### src/rtl/edisk_mapper.sv
// edisk_mapper: quasi-disk (E-disk) bank mapper for the Vector 06C core.
//   Latches the 8080 status word on the rising edge of SYNC and holds one
//   control register per fitted board, written by edge-detected OUT.
//   Resolves each memory access into a flat page number for the SDRAM mux.
//   Optional feature macro: EDISK_READBACK_EN (register readback via IN).
// Ports:
//   clk_sys      system clock
//   reset_n      asynchronous active-low reset
//   cpu_sync     CPU SYNC, status word valid on cpu_o while high
//   cpu_o[7:0]   CPU data out (status word or write data)
//   addr[15:0]   CPU address, port number on addr[7:0] for I/O
//   io_wr        I/O write strobe (level)
//   io_rd        I/O read strobe (level)
//   status_word  latched status word
//   ed_page[5:0] 0 = main RAM, else 1 + 4*board + page
//   ed_hit       ed_page != 0
//   io_sel       read of a fitted board port (readback builds only)
//   io_data      readback data, 8'hFF when io_sel = 0
module edisk_mapper #(
   parameter int         NUM_DISKS = 1,
   parameter logic [7:0] BASE_PORT = 8'h10
) (
   input  logic        clk_sys,
   input  logic        reset_n,
   input  logic        cpu_sync,
   input  logic [7:0]  cpu_o,
   input  logic [15:0] addr,
   input  logic        io_wr,
   input  logic        io_rd,
   output logic [7:0]  status_word,
   output logic [5:0]  ed_page,
   output logic        ed_hit,
   output logic        io_sel,
   output logic [7:0]  io_data
);
   logic [7:0] ctl [NUM_DISKS];
   logic io_wr_q, cpu_sync_q;
   logic [NUM_DISKS-1:0] port_hit, stk, wnd;
   logic [5:0] stk_pg [NUM_DISKS];
   logic [5:0] wnd_pg [NUM_DISKS];
   logic ram_read, io_read, io_write, io_stack, write_n, mem_acc, wr_edge;
   logic unused_bits;
   assign ram_read = status_word[7];
   assign io_read  = status_word[6];
   assign io_write = status_word[4];
   assign io_stack = status_word[2];
   assign write_n  = status_word[1];
   assign mem_acc  = (ram_read | ~write_n) & ~io_write & ~io_read;
   assign wr_edge  = io_wr & ~io_wr_q;
   assign unused_bits = ^{addr[12:8], io_rd};
   for (genvar n = 0; n < NUM_DISKS; n++) begin : g_board
      logic win;
      // 9-bit compare so ports past 8'hFF never wrap back onto low ports
      assign port_hit[n] = {1'b0, addr[7:0]} == ({1'b0, BASE_PORT} + 9'(n));
      // A000-DFFF always mapped; 8000-9FFF and E000-FFFF are optional
      assign win = addr[15] & ((addr[14] ^ addr[13]) |
                               (ctl[n][7] & addr[14] & addr[13]) |
                               (ctl[n][6] & ~addr[14] & ~addr[13]));
      assign stk[n]    = ctl[n][4] & io_stack & mem_acc;
      assign wnd[n]    = ctl[n][5] & win & mem_acc;
      assign stk_pg[n] = 6'(1 + 4 * n) + {4'b0, ctl[n][3:2]};
      assign wnd_pg[n] = 6'(1 + 4 * n) + {4'b0, ctl[n][1:0]};
   end
   always_ff @(posedge clk_sys or negedge reset_n) begin
      if (!reset_n) begin
         status_word <= '0;
         io_wr_q     <= 1'b0;
         cpu_sync_q  <= 1'b0;
         for (int n = 0; n < NUM_DISKS; n++) ctl[n] <= '0;
      end else begin
         io_wr_q    <= io_wr;
         cpu_sync_q <= cpu_sync;
         if (cpu_sync && !cpu_sync_q) status_word <= cpu_o;
         for (int n = 0; n < NUM_DISKS; n++)
            if (wr_edge && port_hit[n]) ctl[n] <= cpu_o;
      end
   end
   // Later assignments win: stack class overrides window, lowest board last
   always_comb begin
      ed_page = '0;
      for (int n = NUM_DISKS - 1; n >= 0; n--) if (wnd[n]) ed_page = wnd_pg[n];
      for (int n = NUM_DISKS - 1; n >= 0; n--) if (stk[n]) ed_page = stk_pg[n];
   end
   assign ed_hit = |ed_page;
`ifdef EDISK_READBACK_EN
   always_comb begin
      io_sel  = 1'b0;
      io_data = 8'hFF;
      for (int n = NUM_DISKS - 1; n >= 0; n--)
         if (io_read && io_rd && port_hit[n]) begin
            io_sel  = 1'b1;
            io_data = ctl[n];
         end
   end
`else
   assign io_sel  = 1'b0;
   assign io_data = 8'hFF;
`endif
endmodule

### config.mk
export PLATFORM = ihp-sg13g2
export DESIGN_NAME = edisk_mapper
export DESIGN_NICKNAME = d
export VERILOG_FILES = /design/src/rtl/edisk_mapper.sv
export SDC_FILE = /design/constraint.sdc
export NUM_CORES = 1
export LEC_CHECK = 0
export ABC_CLOCK_PERIOD_IN_PS = 1600
export BUFFER_PORTS_ARGS = -buffer_cell sg13g2_buf_4
export CORE_UTILIZATION = 30
export DETAILED_ROUTE_END_ITERATION = 8
export PLACE_DENSITY = 0.55
export SKIP_LAST_GASP = 1
export SLEW_MARGIN = 0
export SYNTH_ARGS = -nofsm -noshare
export SYNTH_HDL_FRONTEND = slang
export SYNTH_SLANG_ARGS = --single-unit
### constraint.sdc
create_clock -name clk_sys -period 1.6 [get_ports clk_sys]
set_input_delay 0.08 -clock clk_sys [delete_from_list [all_inputs] [get_ports clk_sys]]
set_output_delay 0.08 -clock clk_sys [all_outputs]
set_load 0.03 [all_outputs]
### ihp-sg13g2_excerpts/config.mk
# Some lines of ihp-sg13g2/config.mk
# The design's config.mk overrides what is set with ?=.
export DONT_USE_CELLS += \
sg13g2_lgcp_1 \
sg13g2_sighold \
sg13g2_slgcp_1 \
sg13g2_dfrbp_2
export MIN_ROUTING_LAYER    ?= Metal2
export MAX_ROUTING_LAYER    ?= Metal5
### ihp-sg13g2_excerpts/tech.lef
# Some lines of ihp-sg13g2/lef/sg13g2_tech.lef
LAYER Metal1
  TYPE ROUTING ;
  DIRECTION HORIZONTAL ;
  PITCH 0.42 ;
  WIDTH 0.16 ;
END Metal1
LAYER Metal2
  TYPE ROUTING ;
  DIRECTION VERTICAL ;
  PITCH 0.48 ;
  WIDTH 0.20 ;
END Metal2
LAYER Metal3
  TYPE ROUTING ;
  DIRECTION HORIZONTAL ;
  PITCH 0.42 ;
  WIDTH 0.20 ;
END Metal3
LAYER Metal4
  TYPE ROUTING ;
  DIRECTION VERTICAL ;
  PITCH 0.48 ;
  WIDTH 0.20 ;
END Metal4
LAYER Metal5
  TYPE ROUTING ;
  DIRECTION HORIZONTAL ;
  PITCH 0.42 ;
  WIDTH 0.20 ;
END Metal5
# Some lines of ihp-sg13g2/lef/sg13g2_stdcell.lef
SITE CoreSite
  CLASS CORE ;
  SIZE 0.48 BY 3.78 ;
END CoreSite
### ihp-sg13g2_excerpts/setRC.tcl
# Some lines of ihp-sg13g2/setRC.tcl
# Resistance in kohm and capacitance in pF, per um of wire. Final timing uses extracted values instead.
set_layer_rc -layer Metal2 -resistance 2.53519E-03 -capacitance 1.69121E-04
set_layer_rc -layer Metal3 -resistance 1.54329E-03 -capacitance 1.82832E-04
set_layer_rc -layer Metal4 -resistance 6.31424E-04 -capacitance 1.66454E-04
set_layer_rc -layer Metal5 -resistance 6.84051E-04 -capacitance 8.57431E-05
set_wire_rc -signal -resistance 2.07259E-03 -capacitance 1.73072E-04
set_wire_rc -clock -resistance 2.48603E-03 -capacitance 1.44812E-04
### ihp-sg13g2_excerpts/cells.lib
/* Parts of the Liberty data used for synthesis and timing (excerpt, values as in the source). It
   holds, for a selection of cell families, the type with the most total area after synthesis (run
   1). It also covers part of the worst setup path after layout (run 1). Delay tables are given for
   some arcs of that path, cut to the rows and columns near its slews and loads. Everything else is
   left out. */
/* ihp-sg13g2/lib/sg13g2_stdcell_typ_1p20V_25C.lib */
library (sg13g2_stdcell_typ_1p20V_25C) {
  delay_model : table_lookup;
  capacitive_load_unit (1,pf);
  leakage_power_unit : "1pW";
  time_unit : "1ns";
  voltage_unit : "1V";
  nom_temperature : 25;
  nom_voltage : 1.2;
  operating_conditions (sg13g2_stdcell_typ_1p20V_25C) {
    process : 1;
    temperature : 25;
    voltage : 1.2;
  }
  lu_table_template (TIMING_DELAY_7x7ds1) {
    variable_1 : input_net_transition;
    variable_2 : total_output_net_capacitance;
  }
  cell (sg13g2_buf_1) {
    area : 7.2576;
    cell_leakage_power : 110.317;
    pin (X) {
      direction : "output";
      function : "A";
    }
    pin (A) {
      direction : "input";
      capacitance : 0.00226339;
      rise_capacitance : 0.00229273;
      fall_capacitance : 0.00223405;
    }
  }
  cell (sg13g2_buf_4) {
    area : 14.5152;
    pin (X) {
      direction : "output";
      function : "A";
      timing () {
        related_pin : "A";
        timing_sense : positive_unate;
        timing_type : combinational;
        cell_rise (TIMING_DELAY_7x7ds1) {
          index_1 ("0.0186, 0.0966, 0.174, 0.3294");
          index_2 ("0.001, 0.0936");
          values ( \
            "0.0708627, 0.146472", \
            "0.112562, 0.189354", \
            "0.142069, 0.221334", \
            "0.186016, 0.270647" \
          );
        }
      }
    }
    pin (A) {
      direction : "input";
      capacitance : 0.00370215;
      rise_capacitance : 0.0038592;
      fall_capacitance : 0.00354511;
    }
  }
  cell (sg13g2_dfrbpq_1) {
    area : 48.9888;
    cell_leakage_power : 510.516;
    pin (Q) {
      direction : "output";
      function : "IQ";
      timing () {
        related_pin : "CLK";
        timing_sense : non_unate;
        timing_type : rising_edge;
        cell_fall (TIMING_DELAY_7x7ds1) {
          index_1 ("0.0186, 0.0966, 0.174");
          index_2 ("0.001, 0.0234, 0.039");
          values ( \
            "0.154285, 0.209118, 0.243731", \
            "0.191894, 0.246853, 0.281603", \
            "0.217177, 0.272107, 0.306819" \
          );
        }
      }
    }
    pin (CLK) {
      direction : "input";
      capacitance : 0.00276968;
      rise_capacitance : 0.00296935;
      fall_capacitance : 0.00253673;
    }
    pin (D) {
      direction : "input";
      capacitance : 0.00141962;
      rise_capacitance : 0.00140953;
      fall_capacitance : 0.00142972;
    }
    pin (RESET_B) {
      direction : "input";
      capacitance : 0.00508666;
      rise_capacitance : 0.00509659;
      fall_capacitance : 0.00507838;
    }
    ff (IQ,IQN) {
      clear : "RESET_B'";
      clocked_on : "CLK";
      next_state : "D";
    }
  }
  cell (sg13g2_mux2_1) {
    area : 18.144;
    cell_leakage_power : 246.339;
    pin (X) {
      direction : "output";
      function : "(!S*A0)+(S*A1)";
    }
    pin (A0) {
      direction : "input";
      capacitance : 0.00278055;
      rise_capacitance : 0.00282301;
      fall_capacitance : 0.00273808;
    }
    pin (A1) {
      direction : "input";
      capacitance : 0.00288461;
      rise_capacitance : 0.0029269;
      fall_capacitance : 0.00284232;
    }
    pin (S) {
      direction : "input";
      capacitance : 0.00505031;
      rise_capacitance : 0.00509659;
      fall_capacitance : 0.00500403;
    }
  }
  cell (sg13g2_nand4_1) {
    area : 10.8864;
    pin (Y) {
      direction : "output";
      function : "!(A*B*C*D)";
      timing () {
        related_pin : "D";
        timing_sense : negative_unate;
        timing_type : combinational;
        cell_fall (TIMING_DELAY_7x7ds1) {
          index_1 ("0.0966, 0.174");
          index_2 ("0.001, 0.0234");
          values ( \
            "0.108794, 0.289985", \
            "0.1265, 0.313436" \
          );
        }
      }
    }
    pin (A) {
      direction : "input";
      capacitance : 0.00287103;
      rise_capacitance : 0.00290247;
      fall_capacitance : 0.00283958;
    }
    pin (B) {
      direction : "input";
      capacitance : 0.00301034;
      rise_capacitance : 0.00310698;
      fall_capacitance : 0.00291369;
    }
    pin (C) {
      direction : "input";
      capacitance : 0.00302907;
      rise_capacitance : 0.00313842;
      fall_capacitance : 0.00291972;
    }
    pin (D) {
      direction : "input";
      capacitance : 0.00299934;
      rise_capacitance : 0.00312127;
      fall_capacitance : 0.00287742;
    }
  }
  cell (sg13g2_nor2b_1) {
    area : 9.072;
    pin (Y) {
      direction : "output";
      function : "!(A+!B_N)";
      timing () {
        related_pin : "B_N";
        timing_sense : positive_unate;
        timing_type : combinational;
        cell_fall (TIMING_DELAY_7x7ds1) {
          index_1 ("0.0186, 0.0966");
          index_2 ("0.001, 0.0234, 0.039");
          values ( \
            "0.0589287, 0.112919, 0.147915", \
            "0.0923238, 0.147495, 0.182569" \
          );
        }
      }
    }
    pin (A) {
      direction : "input";
      capacitance : 0.00292348;
      rise_capacitance : 0.00299738;
      fall_capacitance : 0.00284958;
    }
    pin (B_N) {
      direction : "input";
      capacitance : 0.00226593;
      rise_capacitance : 0.00229613;
      fall_capacitance : 0.00223574;
    }
  }
  cell (sg13g2_nor4_2) {
    area : 21.7728;
    cell_leakage_power : 199.535;
    pin (Y) {
      direction : "output";
      function : "!(A+B+C+D)";
    }
    pin (A) {
      direction : "input";
      capacitance : 0.00575888;
      rise_capacitance : 0.00569235;
      fall_capacitance : 0.0058254;
    }
    pin (B) {
      direction : "input";
      capacitance : 0.00571716;
      rise_capacitance : 0.00569981;
      fall_capacitance : 0.0057345;
    }
    pin (C) {
      direction : "input";
      capacitance : 0.00567206;
      rise_capacitance : 0.00570015;
      fall_capacitance : 0.00564397;
    }
    pin (D) {
      direction : "input";
      capacitance : 0.00553397;
      rise_capacitance : 0.00571868;
      fall_capacitance : 0.00534926;
    }
  }
  cell (sg13g2_o21ai_1) {
    area : 9.072;
    pin (Y) {
      direction : "output";
      function : "!((A1+A2)*B1)";
      timing () {
        related_pin : "A1";
        timing_sense : negative_unate;
        timing_type : combinational;
        cell_rise (TIMING_DELAY_7x7ds1) {
          index_1 ("0.174, 0.3294");
          index_2 ("0.001, 0.0234, 0.039");
          values ( \
            "0.113884, 0.283765, 0.391799", \
            "0.14018, 0.334521, 0.447091" \
          );
        }
      }
    }
    pin (A1) {
      direction : "input";
      capacitance : 0.00337155;
      rise_capacitance : 0.00346418;
      fall_capacitance : 0.00327892;
    }
    pin (A2) {
      direction : "input";
      capacitance : 0.0033406;
      rise_capacitance : 0.00352754;
      fall_capacitance : 0.00315366;
    }
    pin (B1) {
      direction : "input";
      capacitance : 0.00320963;
      rise_capacitance : 0.00329962;
      fall_capacitance : 0.00311964;
    }
  }
}
Word level (Yosys, flattened, before mapping)
Index checks and enable logic that the tools add are counted.
W data, S select, Z words.
- bits in registers: 18
- input port bits: 29
- add/subtract/negate cells: 2
- equality and inequality tests: 1
- muxes and demuxes: 2
- bitwise gates (word level): 22
- reduce and logical (&&, ||, !) cells: 4
- operators by type and width (operator ; count):
    $and A1 B1 Y1 ; 12
    $eq A8 B5 Y1 const B ; 1
    $add A1 B2 Y3 const A ; 2
    $mux W6 ; 1
    $not A1 Y1 ; 6
    $reduce_or A6 Y1 ; 1
    $mux W3 ; 1
    $or A1 B1 Y1 ; 3
    $logic_and A1 B1 Y1 ; 2
    $logic_not A1 Y1 ; 1
    $xor A1 B1 Y1 ; 1

Depth between registers and ports, before layout
Gate-level depths: netlist (run 1).
- depth in word-level cells: 10
- gate-level depth with buffers: 5

Least setup slack after synthesis (run 1)
Ideal clock, no wire load.
- path kind: flip-flop to output port
- from: reg status_word[1]
- to: out ed_page[0]
- arrival time: 0.957 ns
- required time: 1.520 ns
- path slack: 0.563 ns
- stages on the path, launching flop included: 5
- buffers on the path: 0
- path through: dfrbpq_1 nor2b_1 nor3_1 nand4_1 o21ai_1
- cells in the longest elaborated chain, start to end: 7
- elaborated cells between the ends (all ways): 8
- classes of those cells: mux (2); bitwise (6)
- RTL lines (element ; RTL line ; RTL):
    start, declared ; 30 ; output logic [7:0] status_word,
    start signal, assigned ; 73 ; if (cpu_sync && !cpu_sync_q) status_word <= cpu_o;
    $not A1 Y1 * ; 48 ; assign mem_acc = (ram_read | ~write_n) & ~io_write & ~io_read;
    $or A1 B1 Y1 * ; 48 ;
    $and A1 B1 Y1 * (2 in a row) ; 48 ;
    $and A1 B1 Y1 ; 60 ; assign wnd[n] = ctl[n][5] & win & mem_acc;
    $mux W3 ; 81 ; for (int n = NUM_DISKS - 1; n >= 0; n--) if (wnd[n]) ed_page = wnd_pg[n];
    $mux W6 * ; 82 ; for (int n = NUM_DISKS - 1; n >= 0; n--) if (stk[n]) ed_page = stk_pg[n];
    end, declared ; 31 ; output logic [5:0] ed_page,
Every way passes the cells marked *; elsewhere a longest branch is shown, timed or not.

Worst setup path after layout (run 1)
- from: reg status_word[1]
- to: out ed_page[1]
The elaborated chain is that of the path after synthesis.

Cells and area after synthesis (run 1), for the excerpt's cell types
- instances and area (library cell ; count ; total area (um^2)):
    dfrbpq_1 ; 18 ; 881.8
    mux2_1 ; 16 ; 290.3
    buf_1 ; 13 ; 94.3
    nor4_2 ; 2 ; 43.5
    nor2b_1 ; 3 ; 27.2
    o21ai_1 ; 3 ; 27.2
    nand4_1 ; 2 ; 21.8
    buf_4 ; 1 ; 14.5
    types not in the excerpt (12) ; 19 ; 174.2
    total ; 77 ; 1574.9

Worst setup path after layout (run 1), arc by arc
Loads are pin plus wire capacitance. Wire resistance can move a delay away from a plain table lookup.
- path kind: flip-flop to output port
- launch clock arrival: 0.1778 ns
- arc by arc (library cell ; arc ; transitions ; input wire delay (ns) ; slew at the input (ns) ; load (pF) ; arc delay (ns)):
    dfrbpq_1 ; CLK->Q ; rise->fall ; 0.0000 ; 0.0356 ; 0.0137 ; 0.1935
    nor2b_1 ; B_N->Y ; fall->fall ; 0.0001 ; 0.0502 ; 0.0137 ; 0.1032
    nor3_1 ; C->Y ; fall->rise ; 0.0002 ; 0.0562 ; 0.0044 ; 0.0977
    nand4_1 ; D->Y ; rise->fall ; 0.0000 ; 0.0967 ; 0.0185 ; 0.2504
    o21ai_1 ; A1->Y ; fall->rise ; 0.0003 ; 0.2297 ; 0.0071 ; 0.1722
    buf_4 ; A->X ; rise->rise ; 0.0001 ; 0.1220 ; 0.0361 ; 0.1514
- arrival time: 1.1475 ns
- required time: 1.5200 ns
- path slack: 0.3725 ns

==> impl.org, run 1 <==
** CTS
- In this run the number of H-tree levels came out at 2.
- Latest clock arrival within the worst-skew pair :: 0.18 ns
- Max clock buf depth :: 2
- The number of clock buffers added by TritonCTS is 5.
- TritonCTS built the clock tree.
- Clk root buf :: sg13g2_buf_4
- For this design, the sink count on the clock tree is 18.
- Clock transition at the registers of the reported paths :: 0.04 ns
- Resized Gates After CTS :: 0

** Floorplan
- For this floorplan the total number of well-tap instances is 0.
- Initial cell density of the core :: 32.1%
- The die is 107 um wide.
- Number of primary I/O pins :: 53
- Floorplan die area :: 0.0115 sq mm
- The region available for standard cell placement spans 0.00490 sq mm.
- Die Height :: 107 um
- Number of standard-cell rows in the floorplan :: 18

** Placed design
- The HPWL after detailed placement is 2610 um.
- Final weighted congestion of routability-driven global placement :: 0.492
- Total cell area at the placement stage :: 0.00205 sq mm
- PortBufs :: 34

** STA
- Total negative setup slack :: 0 ns
- Setup repair after global routing left no endpoint under its margin.
- Pins over their slew limit :: 0
- The final-report hold violation count is 0.
- For the pin with the worst max-slew slack, the measured transition is 0.484 ns.
- The worst pin sits at a relative slew slack of 80.7%.
- Final setup violating endpoints :: 0
- The number of max-fanout violations in the final report was 0.
- Based on the critical path, the design can be clocked at up to 815 MHz.
- Ratio of final minimum period to clock period :: 76.7%
- Shortest clock period the worst path allows after layout :: 1.23 ns
- Across the routed clock network, the largest skew measured is 0.00290 ns.

** Finish
- Cells with a size suffix above 1 make up 35.3% of the layout.
- Nets@finish :: 148
- Summing all flip-flop and latch instances after layout gives 882 sq um.
- Multi-input combinational cell area :: 557 sq um
- After routing the design area is 0.00217 sq mm.
- Fill count :: 286
- Ant diodes :: 0
- From synthesis to final layout, the design area changed by 37.8%.

** Critical path
- Origin of the worst setup path :: status_word[1]$_DFFE_PN0P_
- R2r startpoint :: io_wr_q$_DFF_PN0_
- For this run, the slowest stage of the critical path takes 0.25 ns.
- Sum of buffers and inverters on the critical path :: 1
- The slowest stage of the critical path belongs to the cell sg13g2_nand4_1.
- Cell breakdown of the critical path :: nor2b_1 -> nor3_1 -> nand4_1 -> o21ai_1 -> buf_4
- The critical path is of the flop to output pin type.
- Crit path DAT :: 1.15 ns
- Along the worst path, the maximum fanout reaches 4.
- STA classifies the critical path endpoint as an output pin.
- CP Launch Type :: flop
- At the worst endpoint, the required time is 1.52 ns.
- Cell family with most CP delay :: simple AND/OR/NAND/NOR gates

** Yosys
- Number of distinct library cell variants in the gate-level netlist after synthesis :: 20
- Counting flops and latches in the post-synthesis netlist gives 18.
- After synthesis, the largest family of logic cells by area is multiplexers.
- After technology mapping, the gate count stands at 77.
- Syn Std Cell Area :: 0.00157 sq mm
- Synthesized-area fraction occupied by and/or/nand/nor cells :: 12.8%
- Mux cell area share after synthesis :: 18.4%
- The synthesized netlist devotes 1.84% of its cell area to XOR and XNOR gates.
- Summing the areas of all compound-gate instances in the mapped netlist gives 2.30% of the synthesized area.
- Sequential share of the synthesized area :: 56.0%
- For this run, the number of Yosys warnings is 1.
- Avg Inst Size Synth :: 20.5 sq um

** Power and ir drop
- Internal power comes to 845 uW.
- The clock network accounts for 20.9% of the total power.
- Static power due to leakage :: 0.188 uW
- Switching power :: 191 uW
- Combinational group share of total power :: 15.0%
- Proportion of total power due to net switching :: 18.5%
- Across the VDD grid, the largest voltage drop is 5040 uV.
- For this design the ratio of total power to cell area is 478 mW/mm^2.
- Sequential fraction of design power :: 64.1%

** Detailed routing
- After detailed routing, the total wire length is 3090 um.
- After detailed routing, the average wire length per cell comes to 26.0 um.
- Summing over every cut layer, the via total after detailed routing is 623.
- For this run, the detailed router's first-pass iteration total came to 4.
- The detailed router finished its first iteration with 20 violations.
- Antenna viol nets, final :: 0
- After detailed routing, the number of remaining DRC violations is 0.
- Vias per cell :: 5.24

** Min path
- The min-delay analysis places its worst path in the category input pin to asynchronous set/reset pin.

** Outcome
- The flow ran to the end, and the final reports show no timing, DRC or antenna violations.

** Global route
- Grt total ovfl :: 0
- Maximum number of pins on one net before global-route repair :: 9
- Total track usage :: 4.04%
- Via count of the first global-routing pass :: 716
- Initial antenna violation count :: 0
- Wire length of the first global-routing pass :: 4840 um

** Job
- The tool flagged a number of max-cap violations equal to 0.
layout make-up:
type,count,share of cell area (%)
clock buffers,5,3.34
flip-flops and latches,18,40.6
clock inverters,2,0.502
inverters,2,0.585
multi-input cells,41,25.7
tie cells,12,4.01
repair buffers,39,25.3
path summary, 6_finish.rpt:
path / cells after the start / to / slack (ns)
setup reg to reg: 4 / ctl[5]$_DFFE_PN0P_ / 0.67
setup / recovery: 5 / ed_page[1] / 0.37
hold reg to reg: 1 / ctl[7]$_DFFE_PN0P_ / 0.32
max in group asynchronous: 2 / status_word[7]$_DFFE_PN0P_ / 1.23
min in group clk_sys: 2 / status_word[4]$_DFFE_PN0P_ / 0.09
hold / removal: 1 / cpu_sync_q$_DFF_PN0_ / 0.08
power groups by stage:
| stage | combinational [uW] | sequential [uW] | clock (uW) |
|---|---|---|---|
| 6_report | 156 | 664 | 217 |
| 4_1_cts | 157 | 665 | 225 |
| 3_5_place_dp | 154 | 671 | 0 |
| 2_1_floorplan | 54.3 | 693 | 0 |
| 3_3_place_gp | 153 | 671 | 0 |
| 5_1_grt | 167 | 668 | 246 |
per-layer routing:
layer	vias up	wire, um	GRT usage (%)
Metal5	-	0	0
Metal4	0	6	0
Metal3	2	1470	7.01
Metal2	278	1620	9.41
Metal1	343	-	-
metrics by stage:
step | worst slack [ns] | power, uW | hold WS, ns | instances | utilization [%]
finish | 0.373 | 1040 | 0.0781 | 119 | 44.3
global route | 0.256 | 1080 | 0.0668 | 119 | 44.3
CTS | 0.372 | 1050 | 0.0743 | 119 | 44.3
detailed placement | 0.572 | 825 | 0.175 | 110 | 41.9
global placement | 0.579 | 823 | 0.175 | 110 | 41.9
floorplan | 0.563 | 748 | 0.112 | 87 | -
flip-flops by register name, summed over array words and instances (netlist names):
signal / flops
ctl: 8
io_wr_q: 1
status_word: 8
cpu_sync_q: 1
cells by family (layout without fill, tap and decap cells):
group                  count (synthesis)  in the layout
AND/OR/NAND/NOR                       19             19
flip-flops                            18             18
multiplexers                          16             16
buffers and inverters                 16             48
AO/OA/AOI/OAI                          4              4
other                                  2             12
XOR/XNOR                               2              2
synthesized netlist by cell type:
library cell     count  share of area [%]
sg13g2_inv_1         1               0.35
sg13g2_nor4_1        1               0.69
sg13g2_tielo         1               0.46
sg13g2_dfrbpq_1     18                 56
sg13g2_buf_1        13                6.0
sg13g2_a21oi_1       1               0.58
sg13g2_nor2b_1       3                1.7
sg13g2_nand2_1       4                1.8
sg13g2_inv_2         1               0.46
sg13g2_nand4_1       2                1.4
sg13g2_buf_4         1               0.92
sg13g2_or4_1         1               0.92
sg13g2_xor2_1        2                1.8
sg13g2_mux2_1       16                 18
sg13g2_nor3_1        2                1.2
sg13g2_nand3_1       2                1.2
sg13g2_o21ai_1       3                1.7
sg13g2_nand2b_1      2                1.2
sg13g2_tiehi         1               0.46
sg13g2_nor4_2        2                2.8
placed cells by master, fill, tap and decap left out:
cell type	synthesis	routed
sg13g2_nand3_1	2	2
sg13g2_or4_1	1	1
sg13g2_nor3_1	2	2
sg13g2_nor4_2	2	2
sg13g2_dlygate4sd3_1	0	2
sg13g2_nand2_1	4	4
sg13g2_nand4_1	2	2
sg13g2_mux2_1	16	16
sg13g2_dfrbpq_1	18	18
sg13g2_tiehi	1	8
sg13g2_a21oi_1	1	1
sg13g2_inv_1	1	3
sg13g2_nor4_1	1	1
sg13g2_nor2b_1	3	3
sg13g2_buf_1	13	3
sg13g2_o21ai_1	3	3
sg13g2_buf_4	1	39
sg13g2_xor2_1	2	2
sg13g2_inv_2	1	1
sg13g2_nand2b_1	2	2
sg13g2_tielo	1	4
what timing repair did:
action	4_1_cts	5_1_grt
setup buffers	0	0
hold buffers	2	0
endpoints found under the setup margin	0	0
endpoints found under the hold margin	2	0
No activity file was read; power rests on OpenSTA's default activity.
==> run 2, diff against run 1 <==
ABC_AREA = 1   (was unset)
ABC_CLOCK_PERIOD_IN_PS = 1300   (was 1600)
PLACE_DENSITY = 0.53   (was 0.55)
clock period = 1.3 ns   (was 1.6 ns; I/O delays follow)
==> run 2 against run 1 <==
Compared with the run above:
- wire length increased by 12%
- sequential share of layout area decreased by 3.1 points
- power increased by 24%
- cell count increased by 34%
- largest power group unchanged
- global-route usage increased by 0.19 points
- critical path depth increased by 1
==> impl.org, run 2 <==
** Power and ir drop
- The switching share of power is 19.3% (+0.81 points).
- Share of total power in the clock network :: 21.3% (+0.4 points)
- The static leakage was 0.204 uW (+8.7%).
- Internal Power :: 1040 uW (+23%)
- The total power after layout was 1280 uW (+24%).
- The worst-case vdd ir drop came to 2970 uV (-41%).
- Power density over the cells :: 546 mW/mm^2 (+14%)
- Combinational group share of total power :: 15.5% (+0.5 points)
- Sequential fraction of design power :: 63.2% (-0.9 points)
- The switching power total came to 248 uW (+29%).

** STA
- Final setup violating endpoints :: 0 (unchanged)
- Setup Skew :: 0.00323 ns (+0.000328 ns)
- Ratio of final minimum period to clock period :: 86.9%
- Achievable clock frequency :: 885 MHz
- The routed design could run at a clock period as short as 1.13 ns.
- The measured slew at the worst slew-check pin was 0.232 ns (-0.252 ns).
- Max-fanout violation count :: 0 (unchanged)
- Setup repair after global routing missed its margin :: false
- The sum of negative setup slack was 0 ns (unchanged).
- Max-slew headroom :: 90.7% (+10 points)
- Final Hold Fails :: 0 (unchanged)
- Pins over their slew limit :: 0 (unchanged)

** Global route
- Grt total ovfl :: 0 (unchanged)
- Initial antenna violation count :: 0 (unchanged)
- The via count of the first global-routing pass was 825 (+15%).
- Maximum number of pins on one net before global-route repair :: 9 (unchanged)
- The wire length of the first global-routing pass is 5460 um (+13%).
- Total track usage :: 4.23% (+0.19 points)

** Yosys
- Sequential share of the synthesized area :: 51.1% (-4.9 points)
- Post-synth top cells :: 29 x sg13g2_nand2_1, 18 x sg13g2_dfrbpq_1, 13 x sg13g2_buf_1
- The synthesized instance count came to 115 (+49%).
- The average size of a mapped cell was 15.0 sq um (-27%).
- The most used flip-flop cell after synthesis is sg13g2_dfrbpq_1.
- Number of warnings reported in the yosys synthesis log :: 1 (unchanged)
- Area share of the leading cell type in the synthesized netlist :: 51.1% (-4.9 points)
- In the post-synthesis netlist, the biggest area contributors are sg13g2_dfrbpq_1 51%, sg13g2_nand2_1 12%, sg13g2_mux2_1 7.4%.
- The count of different cell masters after synthesis is 19 (-5.0%).
- The cell area after synthesis is 0.00173 sq mm (+9.7%).
- Number of register bits inferred by synthesis :: 18 (unchanged)
- The synthesized design spends more area on one cell type than any other, namely sg13g2_dfrbpq_1.
- The most common cell in the synthesized netlist is sg13g2_nand2_1.

** Critical path
- The arrival time at the worst endpoint is 1.06 ns (-0.09 ns).
- Worst reg-to-reg setup slack :: 0.44 ns (-0.23 ns)
- The delay of the slowest cell on the worst path is 0.20 ns (-0.05 ns).
- CP Launch Type :: flop
- The data required time at the worst endpoint is 1.24 ns (-0.28 ns).
- WS Path Type :: flop to output pin
- STA classifies the critical path endpoint as an output pin.
- For this design, the slowest cell found on the critical path is sg13g2_dfrbpq_1.
- In this design, the critical path's most frequently occurring cell is sg13g2_nor2_1.
- The critical path goes through nor2_1 -> nand2_1 -> nor2b_1 -> nor2_1 -> nor2_1 -> buf_4.
- Critical path peak fanout :: 5 (+1)

** Floorplan
- The number of top-level pins came to 53 (unchanged).
- The die height was 111 um (+3.2%).
- Initial cell density of the core :: 31.9% (-0.23 points)
- The row count came to 19 (+1).
- Taps Inserted :: 0 (unchanged)
- Horizontal extent of the die :: 111 um (+3.2%)
- Placeable core region :: 0.00541 sq mm (+10%)
- The die area is 0.0123 sq mm (+6.5%).

** Finish
- Commonest cells after routing, fill and taps aside :: 39 x sg13g2_buf_4, 29 x sg13g2_nand2_1, 18 x sg13g2_dfrbpq_1
- Ant diodes :: 0 (unchanged)
- The fraction of layout instances using a drive strength above 1 was 30.6% (-4.7 points).
- Final core area utilization :: 43.4% (-0.85 points)
- The total of fill cells in the finished design is 342 (+20%).
- Leading cell type in the layout, fill and taps excluded :: sg13g2_buf_4
- Largest registers :: ctl (8), status_word (8)
- The final net count came to 189 (+28%).
- From synthesis to final layout, the design area changed by 36.1%.

** Placed design
- The half-perimeter wire length after detailed placement came to 2920 um (+12%).
- The count of buffers inserted at the top-level ports is 34 (unchanged).
- The last weighted congestion value of the routability-driven placer came to 0.521 (+5.8%).

** Detailed routing
- The number of remaining DRC errors came to 0 (unchanged).
- The detailed router's first-iteration violation count came to 34 (+70%).
- The post-detailed-routing wire length is 3450 um (+12%).
- The per-cell via count in the routed design came to 4.68 (-11%).
- The post-detailed-route count of antenna-violating nets is 0 (unchanged).
- The detailed-router iteration count before antenna repair was 4 (unchanged).
- Total number of vias :: 749 (+20%)
- Average wire per cell in the routed design :: 21.5 um (-17%)

** CTS
- The clock sink total was 18 (unchanged).
- Clock transition at the registers of the reported paths :: 0.04 ns (about the same)
- Clk root buf :: sg13g2_buf_4
- The number of buffers between clock root and the deepest sink was 2 (unchanged).
- H-Tree Depth :: 2 (unchanged)
- The number of buffers added for setup after CTS is 0 (unchanged).
- Resized Gates After CTS :: 0 (unchanged)
- The clock buffer count from CTS was 5 (unchanged).
- The clock latency on the worst-skew pair was 0.19 ns (about the same).
- TritonCTS built the clock tree.

** Job
- The number of violations of the max-capacitance limit was 0 (unchanged).

** Outcome
- The flow ran to the end, and the final reports show no timing, DRC or antenna violations.

** Min path
- The tightest min-delay check is of the input pin to flop type.
-- run 2: through the flow --
| step | std cells | setup WS, ns | hold WS, ns | area, sq um |
|---|---|---|---|---|
| 2_1_floorplan | 125 | 0.357 | 0.0972 | 1800 |
| 3_3_place_gp | 151 | 0.400 | 0.161 | 2240 |
| 3_5_place_dp | 151 | 0.359 | 0.162 | 2240 |
| 4_1_cts | 160 | 0.143 | 0.0436 | 2350 |
| 5_1_grt | 160 | 0.0396 | 0.0348 | 2350 |
| 6_report | 160 | 0.170 | 0.0505 | 2350 |
-- run 2: logic make-up after synthesis --
kind of cell | count (synthesis) | synth area share (%)
flops | 18 | 51.1
simple gates | 62 | 29.7
mux | 7 | 7.35
other cells | 2 | 0.840
compound gates | 1 | 0.525
xor+xnor | 1 | 0.840
buf+inv | 24 | 9.66
-- run 2: final timing paths --
kind,cells past startpoint,from,end
setup / recovery,6,status_word[4]$_DFFE_PN0P_,ed_page[2]
hold / removal,3,cpu_o[7],ctl[7]$_DFFE_PN0P_
setup reg to reg,6,io_wr_q$_DFF_PN0_,ctl[2]$_DFFE_PN0P_
hold reg to reg,2,ctl[6]$_DFFE_PN0P_,ctl[6]$_DFFE_PN0P_
max in group asynchronous,2,reset_n,ctl[6]$_DFFE_PN0P_
min in group asynchronous,1,reset_n,ctl[2]$_DFFE_PN0P_
-- run 2: power groups by stage --
| stage | Combinational (uW) | Clock (uW) | Sequential, uW |
|---|---|---|---|
| after global placement | 196 | 0 | 820 |
| after detailed placement | 197 | 0 | 821 |
| after global routing | 216 | 309 | 816 |
| final | 200 | 273 | 812 |
| after floorplan | 72.7 | 0 | 848 |
| after CTS | 203 | 284 | 813 |
-- run 2: area by class of cell --
| type | instances | area, sq um | area share [%] |
|---|---|---|---|
| clock inverter | 2 | 10.9 | 0.463 |
| sequential | 18 | 882 | 37.5 |
| tie | 12 | 87.1 | 3.70 |
| timing repair buffer | 41 | 562 | 23.9 |
| clock buffer | 5 | 72.6 | 3.09 |
| inverter | 11 | 72.6 | 3.09 |
| multi-input combinational | 71 | 664 | 28.2 |
-- run 2: routing by layer --
metal | wire length (um) | global-route usage (%) | vias up
Metal3 | 1480 | 6.19 | 4
Metal5 | 0 | 0 | -
Metal1 | - | - | 441
Metal2 | 1950 | 11.4 | 304
Metal4 | 14 | 0 | 0
-- run 2: worst max-delay path: cells and delay by family (launching register included) --
family / cells / cell delay [ns]
simple gates: 5 / 0.55
flops: 1 / 0.20
buf+inv: 1 / 0.13
-- run 2: what timing repair did --
item	4_1_cts	5_1_grt
hold buffers	2	0
endpoints found under the setup margin	0	0
endpoints found under the hold margin	2	0
==> run 3, diff against run 2 <==
ABC_AREA = unset   (was 1)
PLACE_DENSITY = 0.55   (was 0.53)
==> run 3 against run 2 <==
Compared with the run above:
- flip-flop and latch count did not move
- utilization rose by 1.3 points
- wire length fell by 10%
- die area fell by 6.1%
- sequential share of layout area rose by 2.7 points
- cell count fell by 24%
- non-clock buffer count did not move
- final area fell by 6.7%
- hold slack improved by 0.013 ns
- power fell by 0.46%
- critical path type unchanged
- largest cell class unchanged
==> impl.org, run 3 (same netlist as run 1, synthesis figures left out) <==
** Critical path
- Worst reg2reg path depth :: 4 (-2)
- The data required time at the worst endpoint is 1.24 ns (about the same).
- R2r startpoint :: io_wr_q$_DFF_PN0_
- Crit path DAT :: 1.06 ns (about the same)
- CP Launch Type :: flop
- Endpoint class of the critical path :: output pin
- The worst register-to-register path ends at ctl[6]$_DFFE_PN0P_.
- Worst reg-to-reg setup slack :: 0.37 ns (-0.07 ns)
- WS Path Type :: flop to output pin
- The worst-path maximum fanout was 3 (-2).

** CTS
- Clk root buf :: sg13g2_buf_4
- The clock latency on the worst-skew pair is 0.18 ns (about the same).
- Resized Gates After CTS :: 0 (unchanged)
- Clock sink count :: 18 (unchanged)
- The clock transition time at the flip-flop clock pins of the worst setup and hold paths was 0.04 ns (about the same).
- The number of buffers between clock root and the deepest sink came to 2 (unchanged).
- H-Tree Depth :: 2 (unchanged)
- The clock buffer count from CTS came to 5 (unchanged).
- TritonCTS built the clock tree.

** Global route
- Initial antenna violation count :: 0 (unchanged)
- Maximum number of pins on one net before global-route repair :: 9 (unchanged)
- The total overflow reported by the global router was 0 (unchanged).
- Total track usage :: 3.90% (-0.33 points)
- The via count of the first global-routing pass is 675 (-18%).
- The wire length of the first global-routing pass came to 4490 um (-18%).

** Detailed routing
- The average detailed-routed wire length per instance came to 25.6 um (+19%).
- The via count came to 595 (-21%).
- The detailed router's first-iteration violation count came to 16 (-53%).
- Antenna viol nets, final :: 0 (unchanged)
- The per-cell via count in the routed design was 4.92 (+5.0%).
- The detailed-router iteration count before antenna repair came to 2 (-2).
- The post-detailed-routing wire length was 3100 um (-10%).
- Detailed-route DRC error count :: 0 (unchanged)

** Floorplan
- Number of primary I/O pins :: 53 (unchanged)
- The horizontal extent of the die was 107 um (-3.1%).
- The die height came to 107 um (-3.1%).
- The tap cell count was 0 (unchanged).
- The initial cell density of the core is 32.1% (+0.23 points).
- Placeable core region :: 0.00490 sq mm (-9.5%)
- Floorplan die area :: 0.0115 sq mm (-6.1%)
- Number of standard-cell rows in the floorplan :: 18 (-1)

** Placed design
- The half-perimeter wire length after detailed placement came to 2580 um (-12%).
- Final weighted congestion of routability-driven global placement :: 0.492 (-5.5%)
- PortBufs :: 34 (unchanged)

** Power and ir drop
- Overall Power :: 1280 uW (-0.46%)
- Static power due to leakage :: 0.185 uW (-9.3%)
- The worst-case vdd ir drop was 3550 uV (+19%).
- The power density of the placed cells was 583 mW/mm^2 (+6.7%).

** Min path
- Class of the tightest hold or removal check :: input pin to asynchronous set/reset pin

** Finish
- The final net count is 150 (-21%).
- FF+latch area :: 882 sq um (unchanged)
- The fraction of layout instances using a drive strength above 1 is 36.4% (+5.7 points).
- In the layout the commonest cells are 40 x sg13g2_buf_4, 18 x sg13g2_dfrbpq_1, 16 x sg13g2_mux2_1.
- The number of diodes added for antenna fixing was 0 (unchanged).
- The total of fill cells in the finished design came to 289 (-15%).
- Multi-input combinational cell area :: 557 sq um (-16%)
- From synthesis to final layout, the design area changed by 39.3%.
- Leading cell type in the layout, fill and taps excluded :: sg13g2_buf_4
- The largest registers in the layout are ctl (8), status_word (8).

** STA
- The sum of negative setup slack came to 0 ns (unchanged).
- The top achievable clock speed was 886 MHz (about the same).
- Pins over their slew limit :: 0 (unchanged)
- Setup Skew :: 0.00306 ns (-0.000172 ns)
- Max-slew headroom :: 88.8% (-2.0 points)
- Shortest clock period the worst path allows after layout :: 1.13 ns (-0.000862 ns)
- Final setup violating endpoints :: 0 (unchanged)
- Ratio of final minimum period to clock period :: 86.9% (about the same)
- The number of max-fanout violations in the final report was 0 (unchanged).
- Setup repair after global routing left no endpoint under its margin.
- Final Hold Fails :: 0 (unchanged)
- The measured slew at the worst slew-check pin came to 0.282 ns (+0.0494 ns).

** Job
- The number of violations of the max-capacitance limit came to 0 (unchanged).

** Outcome
- The flow ran to the end, and the final reports show no timing, DRC or antenna violations.
==> run 3: worst max-delay path by stage <==
stage,start,endpoint,cells after the start
final,status_word[1]$_DFFE_PN0P_,ed_page[2],5
after global routing,status_word[1]$_DFFE_PN0P_,ed_page[2],6
after CTS,status_word[1]$_DFFE_PN0P_,ed_page[0],5
after detailed placement,status_word[1]$_DFFE_PN0P_,ed_page[0],5
after global placement,status_word[1]$_DFFE_PN0P_,ed_page[1],5
after floorplan,status_word[1]$_DFFE_PN0P_,ed_page[0],4
==> run 3: layout make-up <==
cell class,count,share of cell area [%]
Clock inverter,2,0.496
Tie cell,12,3.97
Inverter,2,0.579
Multi-Input combinational cell,41,25.4
Sequential cell,18,40.2
Timing Repair Buffer,41,26.1
Clock buffer,5,3.31
==> run 3: power breakdown <==
part / internal [uW] / switching, uW / total, uW
logic: 98.9 / 93.3 / 192
clock network: 146 / 123 / 269
registers: 796 / 21.5 / 818
==> run 3: metrics by stage <==
| step | hold WS [ns] | instances | worst slack [ns] | utilization (%) | cell area (sq um) |
|---|---|---|---|---|---|
| final | 0.0639 | 121 | 0.171 | 44.8 | 2190 |
| after global placement | 0.161 | 111 | 0.289 | 42.1 | 2060 |
| after detailed placement | 0.161 | 111 | 0.286 | 42.1 | 2060 |
| after floorplan | 0.0972 | 87 | 0.278 | - | 1650 |
| after CTS | 0.0583 | 120 | 0.0785 | 44.5 | 2180 |
| after global routing | 0.0484 | 121 | 0.0613 | 44.8 | 2190 |
==> run 3: critical path: stages, from the launching register on <==
cell	delay, ns
sg13g2_dfrbpq_1	0.19
sg13g2_nor2b_1	0.10
sg13g2_nor4_1	0.25
sg13g2_nand3_1	0.14
sg13g2_o21ai_1	0.06
sg13g2_buf_4	0.14
==> run 3: timing repair <==
action,in CTS,in global routing
setup buffers,0,1
endpoints found under the hold margin,2,0
hold buffers,2,0
endpoints found under the setup margin,0,3
==> run 3: routing by layer <==
layer	global-route usage [%]	wire length, um	share of wire, %
Metal2	8.60	1610	52
Metal3	7.14	1470	48
Metal4	0	13	0.42
Metal5	0	0	0
